`src/rtl/food_spawner.sv`:
```
// Food cell picker: hashes candidates from seed+index, skips off-grid cells, probes occupancy, returns first free cell.
// Latency: accept at T, first-try hit gives food_valid at T+4; +3 per on-grid retry, +1 per off-grid retry.
// Backpressure: spawn_ready only in IDLE, requests while busy are dropped. Build option LINEAR_FALLBACK_EN adds a raster scan after the hashed tries.
module food_spawner #(
    parameter int GRID_W    = 16,
    parameter int GRID_H    = 12,
    parameter int MAX_TRIES = 32
) (
    input  logic       clk,
    input  logic       rst_n,
    input  logic [7:0] seed,
    input  logic       spawn_req,
    output logic       spawn_ready,
    output logic       occ_rd,
    output logic [3:0] occ_x,
    output logic [3:0] occ_y,
    input  logic       occ_hit,
    output logic       food_valid,
    output logic [3:0] food_x,
    output logic [3:0] food_y,
    output logic       spawn_fail
);

    typedef enum logic [2:0] {
        S_IDLE,
        S_GEN,
        S_QUERY,
        S_CHECK,
        S_DONE,
        S_FAIL
    } state_t;

    state_t      state_q;
    logic [7:0]  seed_q;
    logic [31:0] idx_q;
    logic [7:0]  tries_q;
    logic        occ_rd_q;
    logic [3:0]  occ_x_q;
    logic [3:0]  occ_y_q;
    logic        food_valid_q;
    logic [3:0]  food_x_q;
    logic [3:0]  food_y_q;
    logic        spawn_fail_q;
`ifdef LINEAR_FALLBACK_EN
    logic        scan_q;
    logic [8:0]  cells_q;
    logic [3:0]  scan_x_d;
    logic [3:0]  scan_y_d;
`endif

    // Only the low 16 index bits feed the fold; the rest only keep the counter 32-bit wide.
    logic       idx_unused;
    logic [3:0] fold_d;
    logic [7:0] hd_d;
    logic [7:0] ha_d;
    logic [7:0] hb_d;
    logic [7:0] h_d;
    logic       on_grid_d;
    logic [7:0] tries_inc_d;

    assign idx_unused  = ^idx_q[31:16];
    assign fold_d      = idx_q[3:0] ^ idx_q[7:4] ^ idx_q[11:8] ^ idx_q[15:12];
    assign hd_d        = seed_q ^ {4'b0000, fold_d};
    assign ha_d        = hd_d ^ (hd_d << 3);
    assign hb_d        = ha_d ^ (ha_d >> 5);
    assign h_d         = hb_d ^ (hb_d << 2);
    assign on_grid_d   = (5'(h_d[3:0]) < 5'(GRID_W)) && (5'(h_d[7:4]) < 5'(GRID_H));
    assign tries_inc_d = tries_q + 8'd1;

`ifdef LINEAR_FALLBACK_EN
    always_comb begin
        scan_x_d = occ_x_q + 4'd1;
        scan_y_d = occ_y_q;
        if (occ_x_q == 4'(GRID_W - 1)) begin
            scan_x_d = 4'd0;
            scan_y_d = (occ_y_q == 4'(GRID_H - 1)) ? 4'd0 : occ_y_q + 4'd1;
        end
    end
`endif

    always_ff @(posedge clk or negedge rst_n) begin
        if (!rst_n) begin
            state_q      <= S_IDLE;
            seed_q       <= 8'd0;
            idx_q        <= 32'd0;
            tries_q      <= 8'd0;
            occ_rd_q     <= 1'b0;
            occ_x_q      <= 4'd0;
            occ_y_q      <= 4'd0;
            food_valid_q <= 1'b0;
            food_x_q     <= 4'd0;
            food_y_q     <= 4'd0;
            spawn_fail_q <= 1'b0;
`ifdef LINEAR_FALLBACK_EN
            scan_q       <= 1'b0;
            cells_q      <= 9'd0;
`endif
        end else begin
            occ_rd_q     <= 1'b0;
            food_valid_q <= 1'b0;
            spawn_fail_q <= 1'b0;
            case (state_q)
                S_IDLE: begin
                    if (spawn_req) begin
                        seed_q  <= seed;
                        tries_q <= 8'd0;
                        state_q <= S_GEN;
`ifdef LINEAR_FALLBACK_EN
                        scan_q  <= 1'b0;
`endif
                    end
                end
                S_GEN: begin
                    idx_q   <= idx_q + 32'd1;
                    tries_q <= tries_inc_d;
                    if (on_grid_d) begin
                        occ_rd_q <= 1'b1;
                        occ_x_q  <= h_d[3:0];
                        occ_y_q  <= h_d[7:4];
                        state_q  <= S_QUERY;
                    end else if (tries_inc_d == 8'(MAX_TRIES)) begin
`ifdef LINEAR_FALLBACK_EN
                        // Off-grid last candidate: scan starts from the origin.
                        scan_q   <= 1'b1;
                        cells_q  <= 9'd0;
                        occ_rd_q <= 1'b1;
                        occ_x_q  <= 4'd0;
                        occ_y_q  <= 4'd0;
                        state_q  <= S_QUERY;
`else
                        spawn_fail_q <= 1'b1;
                        state_q      <= S_FAIL;
`endif
                    end
                end
                S_QUERY: state_q <= S_CHECK;
                S_CHECK: begin
                    if (!occ_hit) begin
                        food_x_q     <= occ_x_q;
                        food_y_q     <= occ_y_q;
                        food_valid_q <= 1'b1;
                        state_q      <= S_DONE;
`ifdef LINEAR_FALLBACK_EN
                    end else if (scan_q) begin
                        if (cells_q == 9'(GRID_W * GRID_H - 1)) begin
                            spawn_fail_q <= 1'b1;
                            state_q      <= S_FAIL;
                        end else begin
                            cells_q  <= cells_q + 9'd1;
                            occ_rd_q <= 1'b1;
                            occ_x_q  <= scan_x_d;
                            occ_y_q  <= scan_y_d;
                            state_q  <= S_QUERY;
                        end
`endif
                    end else if (tries_q == 8'(MAX_TRIES)) begin
`ifdef LINEAR_FALLBACK_EN
                        // Scan begins by re-probing the last on-grid candidate.
                        scan_q   <= 1'b1;
                        cells_q  <= 9'd0;
                        occ_rd_q <= 1'b1;
                        state_q  <= S_QUERY;
`else
                        spawn_fail_q <= 1'b1;
                        state_q      <= S_FAIL;
`endif
                    end else begin
                        state_q <= S_GEN;
                    end
                end
                S_DONE:  state_q <= S_IDLE;
                S_FAIL:  state_q <= S_IDLE;
                default: state_q <= S_IDLE;
            endcase
        end
    end

    assign spawn_ready = (state_q == S_IDLE);
    assign occ_rd      = occ_rd_q;
    assign occ_x       = occ_x_q;
    assign occ_y       = occ_y_q;
    assign food_valid  = food_valid_q;
    assign food_x      = food_x_q;
    assign food_y      = food_y_q;
    assign spawn_fail  = spawn_fail_q;

endmodule

```
`config.mk`:
```
export PLATFORM = asap7
export DESIGN_NAME = food_spawner
export DESIGN_NICKNAME = d
export VERILOG_FILES = /design/src/rtl/food_spawner.sv
export SDC_FILE = /design/constraint.sdc
export NUM_CORES = 1
export LEC_CHECK = 0
export ABC_AREA = 1
export BUFFER_PORTS_ARGS = -buffer_cell BUFx2_ASAP7_75t_R
export CORE_MARGIN = 1
export CORE_UTILIZATION = 60
export CORNER = BC
export CTS_CLUSTER_SIZE = 28
export DETAILED_ROUTE_END_ITERATION = 6
export GPL_ROUTABILITY_DRIVEN = 0
export PLACE_DENSITY = 0.79
export SETUP_SLACK_MARGIN = 20.0
export SLEW_MARGIN = 20
export SYNTH_ARGS = -nofsm -noshare
export SYNTH_HDL_FRONTEND = slang
export SYNTH_SLANG_ARGS = --single-unit
export TNS_END_PERCENT = 20
```
`constraint.sdc`:
```
# times in ps, capacitances in fF
create_clock -name clk -period 510 [get_ports clk]
set_input_delay 25.5 -clock clk [delete_from_list [all_inputs] [get_ports clk]]
set_output_delay 25.5 -clock clk [all_outputs]
set_load 2 [all_outputs]
```
[Word level (Yosys, flattened, before mapping)]
Cells that the tools add are included.
W data, S select, Z words.
Word-level totals
  output and inout port bits: 20
  register bits after elaboration: 70
  word-level logic and storage cells: 53
Cells by class
  eq/ne operators: 7
  $lt $le $gt $ge: 1
  bitwise operators: 8
  reduce and logical (&&, ||, !) cells: 7
  add/subtract/negate cells: 2
  mux-type cells: 17
Operators by type and width (count)
  $add A32 B1 Y32 const B: 1
  $eq A8 B6 Y1 const B: 2
  $pmux W8 S2: 1
  $xor A8 B8 Y8: 2
  $mux W3: 5
  $pmux W3 S4: 1
  $xor A4 B4 Y4: 3
  $reduce_and A2 Y1: 5
  $add A8 B1 Y8 const B: 1
  $mux W1: 8
  $mux W8: 1
  $xor A8 B3 Y8: 1
  $xor A8 B4 Y8: 1
  $eq A3 B2 Y1 const B: 2
  $lt A4 B4 Y1 const B: 1
  $eq A3 B1 Y1 const B: 1
  $logic_not A3 Y1: 1
  $ne A3 B3 Y1 const B: 1
  $ne A2 B2 Y1 const B: 1
  $pmux W1 S2: 1
  $reduce_bool A2 Y1: 1
  $not A1 Y1: 1

[Logic depth before layout (Yosys ltp)]
Gate-level depths: netlist of run 1.
  depth in word-level cells: 10
  gate-level depth with buffers: 12

[Worst setup path before layout of run 1]
OpenSTA, ideal clock, no wires.
  path type: register to register
  start: register idx_q[10]
  end: register occ_x_q[1], in the netlist occ_x[1]
  slack: 264.1 ps
  cell stages (with the launch flop): 10
  data arrival time: 231.0 ps
  setup time: 14.9 ps
  data required time: 495.1 ps
  cells stage by stage: DFFASRHQNx1 > XOR2x1 > XOR2x1 > XOR2x1 > XOR2x2 > NOR2x2 > OAI21x1 > NAND2x2 > NOR2x1 > NOR2x1
On the way
  cells in the longest elaborated chain, start to end: 8
RTL lines
  start, declared: line 35  | logic [31:0] idx_q;
  start signal, assigned: line 114  | idx_q <= idx_q + 32'd1;
  $xor A4 B4 Y4 (2 in series): line 62  | assign fold_d = idx_q[3:0] ^ idx_q[7:4] ^ idx_q[11:8] ^ idx_q[15:12];
  $xor A8 B4 Y8: line 63  | assign hd_d = seed_q ^ {4'b0000, fold_d};
  $xor A8 B8 Y8: line 64  | assign ha_d = hd_d ^ (hd_d << 3);
  $xor A8 B3 Y8: line 65  | assign hb_d = ha_d ^ (ha_d >> 5);
  $xor A8 B8 Y8: line 66  | assign h_d = hb_d ^ (hb_d << 2);
  $lt A4 B4 Y1: line 67  | assign on_grid_d = (5'(h_d[3:0]) < 5'(GRID_W)) && (5'(h_d[7:4]) < 5'(GRID_H));
  $reduce_and A2 Y1 (no line)
  end signal, assigned: line 118  | occ_x_q <= h_d[3:0];
  end, declared: line 38  | logic [3:0] occ_x_q;
Every way passes these cells.
A chain may end at the register's enable or synchronous reset.

[Worst setup path after layout of run 1]
  start: register state_q[0]
  end: register idx_q[10]
On the way
  cells in the longest elaborated chain, start to end: 1
RTL lines
  start, declared: line 33  | state_t state_q;
  start signal, assigned: line 83  | state_q <= S_IDLE;
  start signal, assigned: line 107  | state_q <= S_GEN;
  start signal, assigned: line 120  | state_q <= S_QUERY;
  $eq A3 B1 Y1: line 102  | case (state_q)
Every way passes these cells.

==> results of run 1 <==
## routing by layer
metal	share of wire, %	track usage [%]	up-vias
M7	0	0	-
M6	0	0	0
M5	2.2	2.036	0
M4	5.6	1.761	18
M2	36	17.17	1619
M1	-	-	1183
M3	56	17.36	114
## stage by stage
stage / hold WS [ps] / power, W / std cells / util, % / instance area, µm²
final: 2.777 / 0.001015 / 493 / 71.40 / 54.63
after CTS: 0.9230 / 0.001019 / 492 / 71.30 / 54.56
after detailed placement: 40.23 / 0.0009478 / 480 / 70.03 / 53.58
after global routing: 0.1098 / 0.001057 / 493 / 71.40 / 54.63
after global placement: 39.74 / 0.0009380 / 480 / 70.03 / 53.58
after floorplan: 8.597 / 0.0008758 / 393 / - / 50.07
## layout make-up
class                      count  share of cell area [%]
sequential                    54                   37.47
tap                           64                   3.416
multi-input combinational    214                   43.69
clock buffer                   6                  0.9875
inverter                      63                   5.044
tie                           54                   4.323
timing repair buffer          37                   4.937
clock inverter                 1                  0.1334
## worst min path at each step
stage / endpoint / slack, ps
after floorplan: food_valid / 9
after global placement: occ_y[3] / 40
after detailed placement: occ_y[3] / 40
after CTS: seed_q[4] / 0.9
after global routing: seed_q[5] / 0.1
final: seed_q[1] / 3
## what timing repair did
action / CTS / global route
gates resized for setup: 0 / 0
setup endpoints to repair: 0 / 0
hold buffers: 5 / 1
hold endpoints to repair: 5 / 1
## worst min-delay path: cells and delay by family
kind	cells	cell delay, ps
compound gates	1	13
buf+inv	1	10
simple gates	1	11
## layout by cell type, fill, tap and decap left out, types with 9 or more instances in the layout
| cell | netlist | final |
|---|---|---|
| AND2x2 | 9 | 9 |
| AND3x1 | 20 | 20 |
| AO21x1 | 24 | 24 |
| AOI21x1 | 17 | 17 |
| BUFx2 | 6 | 42 |
| DFFASRHQNx1 | 54 | 54 |
| INVx1 | 63 | 63 |
| NAND2x1 | 29 | 29 |
| NOR2x1 | 34 | 34 |
| OAI21x1 | 12 | 12 |
| TIEHIx1 | 1 | 54 |
| XOR2x2 | 27 | 27 |
## registers in the layout, summed over array words and instances, names as in the netlist
register	flops
occ_x	4
tries_q	8
spawn_fail	1
food_valid	1
food_y	4
occ_y	4
occ_rd	1
food_x	4
idx_q	16
state_q	3
seed_q	8
## cells by family after synthesis
| group | after synthesis | synth area share, % |
|---|---|---|
| simple gates | 113 | 23.36 |
| other cells | 1 | 0.09160 |
| flops | 54 | 42.87 |
| xor+xnor | 36 | 12.21 |
| buf+inv | 71 | 7.053 |
| compound gates | 65 | 14.41 |
## power by group through the flow
stage	clock (W)	sequential [W]	combinational (W)
finish	0.0000720	0.000261	0.000682
global route	0.0000765	0.000264	0.000716
CTS	0.0000733	0.000261	0.000685
detailed placement	0	0.000266	0.000682
global placement	0	0.000264	0.000674
floorplan	0	0.000255	0.000621
==> qor.log, run 1 <==
INFO  run_status     outcome=finished clean
INFO  synth          synth_most_common_cell=INVx1
INFO  synth          ys_top_cells_by_count=63 x INVx1, 54 x DFFASRHQNx1, 34 x NOR2x1
INFO  pwr            power.leakage=26.06nW
INFO  cts            cts.htree.levels=2
INFO  cts            cts_made_buffers=5
INFO  sta            max_clock_freq=3076MHz
INFO  synth          yosys-top-cells-area=DFFASRHQNx1 43%, XOR2x2 9.1%, NOR2x1 6.2%
INFO  placement      port_buffers=31
INFO  critical_path  reg2reg_depth=12
INFO  critical_path  timing.critical_path.slowest_cell_delay=60ps
INFO  layout         share_of_cells_above_drive_strength_1=22.38%
INFO  layout         sequential_cell_area=20.47µm²
INFO  sta            report.final.slew_viol_count=0
INFO  cts            clock_latency=42ps
INFO  die            design.core.area=76.52µm²
INFO  detailed_routing dr.first_iter.drc_count=63
INFO  cts            clk_tree_root_cell=BUFx2
INFO  hold_path      holdCritStartpoint=seed[1]
INFO  hold_path      worstHoldPathCells=3
INFO  pwr            cellInternalPower=0.0005473W
INFO  synth          post_synth_num_cell_types=28
INFO  critical_path  critical_path_peak_fanout=20
INFO  critical_path  timing.critical_path.max_delay_family=simple AND/OR/NAND/NOR gates
INFO  cts            post_cts_setup_buffer_count=0
INFO  synth          synth-async-reset-ratio=100.0%
INFO  global_routing grt_pass1_vias=2783
INFO  cts            cts_tree=done
INFO  critical_path  critical_path_class=reg2reg
INFO  pwr            p_per_area=18580nW/µm²
INFO  die            num_io_pins=32
INFO  critical_path  r2r_path_end=idx_q[10]
INFO  cts            clkSinkCount=54
INFO  detailed_routing detail_route.wirelength.m2=261µm
INFO  sta            worst_slack=184.9ps
INFO  sta            hold_viol=0
INFO  synth          synth_area=47.75µm²
INFO  layout         multi_input_area=23.87µm²
INFO  critical_path  r2r-start=state_q[0]
INFO  synth          synth-seq-area-share=42.87%
INFO  synth          postSynthRegisterBits=54
INFO  global_routing first_pass_grt_wire_length=1.256mm
INFO  hold_path      hp-class=in2reg
INFO  critical_path  worstPathCellList=INVx1 -> AND3x1 -> NAND2x1 -> NOR2x1 -> NAND2x1 -> NOR2x1 -> NAND2x1 -> NOR2x1 -> NAND2x1 -> NOR2x1 -> NAND2x1 -> XOR2x2
INFO  pwr            switching_power=0.0004676W
INFO  critical_path  critical_path_launch_point_type=flop
INFO  pwr            worst_ir_drop_vdd=4.666mV
INFO  layout         final_nets=441
INFO  detailed_routing per_cell_routed_wire_length=1.458µm
INFO  cts            cts_max_path_buffers=2
INFO  sta            clock-skew-final=4.480ps
INFO  detailed_routing remaining_drc_errors=0
INFO  placement      dp_slack=194.3ps
INFO  detailed_routing vias_per_cell=5.951
INFO  die            die-height=10.92µm
INFO  detailed_routing totalWireLength=719µm
INFO  die            row_count=32
INFO  cts            clk_pin_slew=35ps
INFO  detailed_routing m4_wl=40µm
INFO  detailed_routing drt_pass_1_iters=3
INFO  sta            final.setup.tns=0ps
INFO  detailed_routing wl_m3=400µm
INFO  synth          synth_warnings=1
INFO  sta            setup_viol=0
INFO  die            chipWidth=10.92µm
INFO  layout         filler_cell_count=399
INFO  layout         areaGrowthSynthToFinish=14.41%
INFO  detailed_routing vias=2934
INFO  sta            timing.final.crit_share=63.74%
INFO  critical_path  worst_ep_required_time=540ps
INFO  placement      dp_hpwl=574µm
INFO  die            fp.dieArea=119.2µm²
INFO  critical_path  critical_path.most_common_cell=NAND2x1
INFO  critical_path  critical_path_depth=12
INFO  sta            post-route-min-period=325.1ps
INFO  critical_path  setup.worst_path.start=state_q[0]
INFO  sta            rsz0062_at_grt=false
INFO  global_routing grt_usage=7.890%
INFO  detailed_routing drt.antenna.violating_nets=0
INFO  synth          synth_top_cell_by_area=DFFASRHQNx1
INFO  synth          syn_avg_cell_area=0.1404µm²
INFO  global_routing grt_start_max_net_pins=55
INFO  critical_path  critical_path.n_buffers_inverters=1
INFO  critical_path  critical-path-slowest-cell=AND3x1
INFO  layout         diodes=0
INFO  die            start_util=62.40%
INFO  critical_path  endpoint_type_of_the_worst_setup_path=flop
INFO  sta            timing_worst_slew_pin_value=190.0ps
INFO  job            cap_violations=0
INFO  pwr            power_share_of_the_clock_group=7.1%
INFO  synth          syn-instance-count=340
INFO  critical_path  critical_path_arrival=355ps
INFO  synth          synth_largest_type_area_fraction=42.87%
INFO  pwr            netSwitchingFraction=46.07%
INFO  pwr            proportion_of_power_drawn_by_flip_flops_and_latches=25.7%
INFO  global_routing globalRouteOverflowTotal=0
INFO  critical_path  reg2reg_slack=185ps
INFO  pwr            pwr-share-comb=67.2%
INFO  critical_path  worst_setup_path_endpoint=idx_q[10]
INFO  synth          ys_dominant_reg_cell=DFFASRHQNx1
INFO  sta            slew_headroom=40.61%
Power figures use the tool's default switching activity.
==> run 2, diff against run 1 <==
- CORE_UTILIZATION: 60 -> 54
- PLACE_DENSITY: 0.79 -> 0.75
- clock period: 510 -> 270 ps (I/O delays scaled with it)
==> run 2 against run 1 <==
- worst setup slack worse by 160 ps
- count of clock-buffer cells in the layout grew 2
- routed wire length rose by 9.5%
- clock skew is 1.6 ps higher
- power increased by 98%
- combinational power increased by 99%
- sequential share of layout area shrank 1.8 points
- clock power up 130%
- critical path type unchanged
- critical endpoint unchanged
- largest power group unchanged
==> qor.log, run 2 (synthesized netlist as in run 1, its figures left out) <==
INFO  run_status     outcome=finished clean
INFO  sta            slew_headroom=42.16% [+1.5 points]
INFO  critical_path  worst_setup_path_endpoint=idx_q[10]
INFO  critical_path  reg2reg_depth=12 [unchanged]
INFO  critical_path  critical_path_launch_point_type=flop
INFO  global_routing grt_usage=7.475% [-0.41 points]
INFO  detailed_routing drt_pass_1_iters=3 [unchanged]
INFO  placement      dp_hpwl=592.3µm [+3.2%]
INFO  sta            worst_slack=24.44ps [-160.5 ps]
INFO  sta            report.final.slew_viol_count=0 [unchanged]
INFO  layout         areaGrowthSynthToFinish=20.31%
INFO  detailed_routing wl_m3=435µm [+8.8%]
INFO  die            chipWidth=11.40µm [+4.4%]
INFO  layout         mostFrequentLayoutCells=63 x INVx1, 58 x BUFx2, 54 x DFFASRHQNx1, 54 x TIEHIx1, 34 x NOR2x1
INFO  detailed_routing vias=3125 [+6.5%]
INFO  layout         regMostFlops=idx_q
INFO  global_routing grt_pass1_vias=2911 [+4.6%]
INFO  layout         diodes=0 [unchanged]
INFO  hold_path      hp-class=in2async
INFO  die            fp.dieArea=130.0µm² [+9.0%]
INFO  sta            final.setup.tns=0ps [unchanged]
INFO  sta            setup_viol=0 [unchanged]
INFO  critical_path  r2r_path_end=idx_q[10]
INFO  cts            clkSinkCount=54 [unchanged]
INFO  critical_path  endpoint_type_of_the_worst_setup_path=flop
INFO  critical_path  critical_path_arrival=278ps [-77 ps]
INFO  critical_path  critical_path_peak_fanout=4 [-80%]
INFO  global_routing globalRouteOverflowTotal=0 [unchanged]
INFO  layout         instances_no_fill=528 [+7.1%]
INFO  critical_path  reg2reg_slack=24ps [-161 ps]
INFO  sta            clock-skew-final=6.110ps [+1.630 ps]
INFO  layout         filler_cell_count=474 [+19%]
INFO  placement      dp_slack=24.41ps [-169.9 ps]
INFO  critical_path  worst_ep_required_time=303ps [-237 ps]
INFO  sta            post-route-min-period=245.6ps [-79.49 ps]
INFO  cts            cts_tree=done
INFO  critical_path  worstPathCellList=INVx1 -> AND3x1 -> NAND2x1 -> NOR2x1 -> NAND2x1 -> NOR2x1 -> NAND2x1 -> NOR2x1 -> NAND2x1 -> NOR2x1 -> NAND2x1 -> XOR2x2
INFO  sta            timing.final.crit_share=90.95% [+27 points]
INFO  pwr            finalPower=0.002010W [+98%]
INFO  critical_path  timing.critical_path.slowest_cell_delay=50ps [-9 ps]
INFO  layout         largest_reg_flops=16 [unchanged]
INFO  cts            cts_max_path_buffers=2 [unchanged]
INFO  cts            cts.htree.levels=2 [unchanged]
INFO  die            start_util=55.68% [-6.7 points]
INFO  cts            clock_latency=44ps [+2 ps]
INFO  cts            clk_tree_root_cell=BUFx2
INFO  layout         largestRegisters=idx_q: 16 flops, seed_q: 8 flops, tries_q: 8 flops
INFO  layout         share_of_cells_above_drive_strength_1=27.61% [+5.2 points]
INFO  sta            hold_slack=1.396ps [-1.381 ps]
INFO  sta            timing_worst_slew_pin_value=185.1ps [-4.942 ps]
INFO  placement      port_buffers=31 [unchanged]
INFO  detailed_routing m4_wl=55µm [+38%]
INFO  die            row_count=34 [+6.3%]
INFO  detailed_routing drt.antenna.violating_nets=0 [unchanged]
INFO  critical_path  r2r-start=state_q[0]
INFO  die            die-height=11.40µm [+4.4%]
INFO  layout         final_nets=471 [+6.8%]
INFO  critical_path  critical-path-slowest-cell=DFFASRHQNx1
INFO  pwr            worst_ir_drop_vdd=10.82mV [+130%]
INFO  pwr            p_per_area=35000nW/µm² [+88%]
INFO  cts            cts_made_buffers=5 [unchanged]
INFO  sta            hold_viol=0 [unchanged]
INFO  sta            max_clock_freq=4072MHz [+32%]
INFO  detailed_routing detail_route.wirelength.m2=275µm [+5.4%]
INFO  detailed_routing vias_per_cell=5.919 [-0.55%]
INFO  critical_path  setup.worst_path.start=state_q[0]
INFO  critical_path  critical_path_class=reg2reg
INFO  cts            clk_pin_slew=33ps [-2 ps]
INFO  die            num_io_pins=32 [unchanged]
INFO  detailed_routing dr.first_iter.drc_count=53 [-16%]
INFO  detailed_routing totalWireLength=787µm [+9.5%]
INFO  job            cap_violations=0 [unchanged]
INFO  pwr            power.leakage=28.96nW [+11%]
INFO  global_routing first_pass_grt_wire_length=1.309mm [+4.2%]
INFO  die            design.core.area=85.76µm² [+12%]
INFO  detailed_routing remaining_drc_errors=0 [unchanged]
INFO  placement      placed_cells=489 [+1.9%]
INFO  sta            rsz0062_at_grt=true
INFO  critical_path  critical_path.most_common_cell=NAND2x1
INFO  global_routing grt_start_max_net_pins=55 [unchanged]
INFO  layout         layout_commonest_cell=INVx1
INFO  detailed_routing per_cell_routed_wire_length=1.491µm [+2.2%]
run 2: worst min path at each step:
stage | to | slack [ps]
final | tries_q[2] | 1
after detailed placement | seed_q[3] | 28
after global placement | seed_q[0] | 28
after floorplan | food_valid | -3
after global routing | seed_q[2] | 0.7
after CTS | seed_q[3] | 2
run 2: metrics by stage:
step	util, %	instance area [µm²]
2_1_floorplan	-	50.07
3_3_place_gp	63.12	54.14
3_5_place_dp	63.12	54.14
4_1_cts	66.02	56.61
5_1_grt	66.98	57.45
6_report	66.98	57.45
run 2: timing repair:
| item | 4_1_cts | 5_1_grt |
|---|---|---|
| hold endpoints to repair | 9 | 1 |
| endpoints found under the setup margin | 7 | 11 |
| gates resized for setup | 0 | 1 |
| pin swaps | 0 | 4 |
| setup buffers | 2 | 8 |
| hold buffers | 20 | 1 |
run 2: cell type report:
| type | instances | area, µm² | share of cell area, % |
|---|---|---|---|
| Clock buffer | 8 | 0.8456 | 1.472 |
| Tie cell | 54 | 2.362 | 4.112 |
| Sequential cell | 54 | 20.47 | 35.63 |
| Inverter | 63 | 2.756 | 4.797 |
| Timing Repair Buffer | 67 | 5.161 | 8.985 |
| Multi-Input combinational cell | 214 | 23.87 | 41.55 |
| Tap cell | 68 | 1.983 | 3.452 |
run 2: metal layers:
metal / global-route usage, % / share of wire, %
M7: 0 / 0
M6: 0 / 0
M5: 2.052 / 2.7
M4: 1.713 / 7.0
M3: 16.26 / 55
M2: 16.24 / 35
run 2: report_power, final:
group / total (W) / internal, W / switching [W]
registers: 0.000485 / 0.000413 / 0.0000718
logic: 0.00136 / 0.000627 / 0.000734
clock network: 0.000165 / 0.0000720 / 0.0000932
total: 0.00201 / 0.00111 / 0.000899
run 2: critical path: cells and delay by family, from the launching register on:
family	cells	cell delay, ps
AND/OR/NAND/NOR	10	149
flip-flops	1	50
XOR/XNOR	1	25
buffers and inverters	1	11
==> run 3, diff against run 2 <==
- CORE_UTILIZATION: 54 -> 50
- PLACE_DENSITY: 0.75 -> 0.7
==> run 3 against run 2 <==
- the flow now finishes with violations (hold timing)
- critical path type unchanged
- sequential power is essentially flat
- critical path depth decreased by 3
- combinational power barely moved
- sequential share of layout area increased by 0.25 points
- critical endpoint is now occ_y[2]
- count of clock-buffer cells in the layout decreased by 1
- design area is 0.69% lower
- flip-flop and latch count unchanged
- final cell count is the same
- die area increased by 6.6%
- clock power down 21%
- fmax increased by 0.84%
- via count shrank 2.7%
==> qor.log, run 3 (synthesized netlist as in run 1, its figures left out) <==
INFO  run_status     outcome=finished with violations
INFO  run_status     violations_in_the_final_reports=hold timing
INFO  layout         diodes=0 [unchanged]
INFO  cts            cts_tree=done
INFO  cts            clkSinkCount=54 [unchanged]
INFO  critical_path  critical_path_arrival=276ps [-3 ps]
INFO  global_routing grt_start_max_net_pins=55 [unchanged]
INFO  critical_path  reg2reg_depth=9 [-3]
INFO  die            row_count=35 [+2.9%]
INFO  sta            max_clock_freq=4106MHz [+0.84%]
INFO  global_routing grt_usage=6.932% [-0.54 points]
INFO  detailed_routing drt_pass_1_iters=4 [+1]
INFO  global_routing globalRouteOverflowTotal=0 [unchanged]
INFO  critical_path  critical_path_class=reg2reg
INFO  die            die-height=11.77µm [+3.2%]
INFO  sta            report.final.slew_viol_count=0 [unchanged]
INFO  layout         areaGrowthSynthToFinish=19.48%
INFO  detailed_routing dr.first_iter.drc_count=30 [-43%]
INFO  sta            slew_headroom=40.30% [-1.9 points]
INFO  cts            clk_pin_slew=34ps [+2 ps]
INFO  critical_path  reg2reg_slack=26ps [+2 ps]
INFO  sta            worst_slack=26.48ps [+2.042 ps]
INFO  sta            timing.final.crit_share=90.19% [-0.76 points]
INFO  die            fp.dieArea=138.6µm² [+6.6%]
INFO  layout         layout_commonest_cell=INVx1
INFO  critical_path  r2r_path_end=occ_y[2]
INFO  detailed_routing remaining_drc_errors=0 [unchanged]
INFO  job            cap_violations=0 [unchanged]
INFO  sta            hold_slack=-3.076ps [-4.473 ps]
INFO  detailed_routing vias=3040 [-2.7%]
INFO  cts            clk_tree_root_cell=BUFx2
INFO  sta            rsz0062_at_grt=true
INFO  layout         final_nets=469 [-0.42%]
INFO  sta            final.setup.tns=0ps [unchanged]
INFO  placement      dp_hpwl=575.9µm [-2.8%]
INFO  detailed_routing totalWireLength=738µm [-6.2%]
INFO  cts            cts_max_path_buffers=2 [unchanged]
INFO  critical_path  worst_ep_required_time=302ps [about the same]
INFO  cts            cts.htree.levels=2 [unchanged]
INFO  global_routing first_pass_grt_wire_length=1.267mm [-3.2%]
INFO  layout         largest_reg_flops=16 [unchanged]
INFO  detailed_routing per_cell_routed_wire_length=1.398µm [-6.2%]
INFO  placement      dp_slack=24.09ps [-0.3229 ps]
INFO  detailed_routing drt.antenna.violating_nets=0 [unchanged]
INFO  cts            clock_latency=43ps [about the same]
INFO  pwr            finalPower=0.001954W [-2.8%]
INFO  pwr            p_per_area=34250nW/µm² [-2.1%]
INFO  sta            post-route-min-period=243.5ps [-2.042 ps]
INFO  sta            hold_viol=3 [+3]
INFO  die            num_io_pins=32 [unchanged]
INFO  cts            cts_made_buffers=5 [unchanged]
INFO  detailed_routing vias_per_cell=5.758 [-2.7%]
INFO  placement      port_buffers=31 [unchanged]
INFO  sta            timing_worst_slew_pin_value=191.0ps [+5.941 ps]
INFO  layout         instances_no_fill=528 [unchanged]
INFO  pwr            power.leakage=28.32nW [-2.2%]
INFO  die            chipWidth=11.77µm [+3.2%]
INFO  critical_path  critical_path_launch_point_type=flop
INFO  critical_path  critical_path_peak_fanout=7 [+3]
INFO  layout         regMostFlops=idx_q
INFO  die            start_util=51.98% [-3.7 points]
INFO  critical_path  endpoint_type_of_the_worst_setup_path=flop
INFO  die            design.core.area=91.85µm² [+7.1%]
INFO  hold_path      hp-class=in2async
INFO  layout         largestRegisters=idx_q: 16 flops, seed_q: 8 flops, tries_q: 8 flops
INFO  placement      placed_cells=491 [+0.41%]
INFO  critical_path  r2r-start=idx_q[10]
INFO  pwr            worst_ir_drop_vdd=10.84mV [+0.22%]
INFO  layout         share_of_cells_above_drive_strength_1=27.29% [-0.32 points]
INFO  layout         mostFrequentLayoutCells=63 x INVx1, 58 x BUFx2, 54 x DFFASRHQNx1, 54 x TIEHIx1, 34 x NOR2x1
INFO  sta            setup_viol=0 [unchanged]
INFO  sta            clock-skew-final=4.737ps [-1.373 ps]
INFO  global_routing grt_pass1_vias=2900 [-0.38%]
-- run 3: cell types whose count changed in the layout (fill, tap and decap cells not counted), sizes merged --
cell / change
INV: +1
BUF: -3
-- run 3: per-stage QoR --
stage          hold WS (ps)  util (%)  instance area [µm²]
2_1_floorplan        -3.404         -                50.07
3_3_place_gp          28.29     59.00                54.19
3_5_place_dp          28.48     59.00                54.19
4_1_cts               2.215     61.24                56.25
5_1_grt              0.1566     62.11                57.05
6_report             -3.076     62.11                57.05
-- run 3: cell type report --
| type | instances | area [µm²] |
|---|---|---|
| multi-input combinational | 214 | 23.87 |
| tap | 70 | 2.041 |
| clock inverter | 1 | 0.07290 |
| timing repair buffer | 65 | 4.972 |
| inverter | 63 | 2.756 |
| tie | 54 | 2.362 |
| clock buffer | 7 | 0.5103 |
| sequential | 54 | 20.47 |
| fill | 494 | 34.80 |
-- run 3: critical path: stages, from the launching register on --
cell and delay [ps]:
DFFASRHQNx1 53, XOR2x1 24, XOR2x1 21, XOR2x1 23
XOR2x2 31, NOR2x2 11, OAI21x1 12, BUFx3 25
INVx1 13, OA21x2 18
-- run 3: per-layer routing --
metal | global-route usage [%] | routed length, µm | vias up
M1 | - | - | 1239
M2 | 14.70 | 271 | 1684
M3 | 15.23 | 395 | 96
M4 | 1.900 | 51 | 21
M5 | 1.815 | 19 | 0
M6 | 0 | 0 | 0
M7 | 0 | 0 | -
-- run 3: worst max path at each step --
stage | depth (start not counted) | slack, ps | startpoint | end
after CTS | 12 | 20 | state_q[0] | idx_q[10]
after global routing | 11 | 17 | state_q[1] | idx_q[10]
after floorplan | 9 | 24 | idx_q[10] | occ_x[1]
after global placement | 9 | 24 | idx_q[10] | occ_y[2]
after detailed placement | 9 | 24 | idx_q[10] | occ_y[2]
final | 9 | 26 | idx_q[10] | occ_y[2]
-- run 3: what timing repair did --
item,CTS,global route
resized for setup,0,1
pin swaps,0,3
hold endpoints to repair,9,1
setup buffers,1,8
hold buffers,19,1
endpoints found under the setup margin,2,12
-- run 3: where the power goes --
group	switching, W	leakage, nW	internal, W
Sequential	0.0000703	5.93	0.000413
Combinational	0.000725	22.0	0.000616
Clock	0.0000927	0.353	0.0000370
Total	0.000888	28.3	0.00107
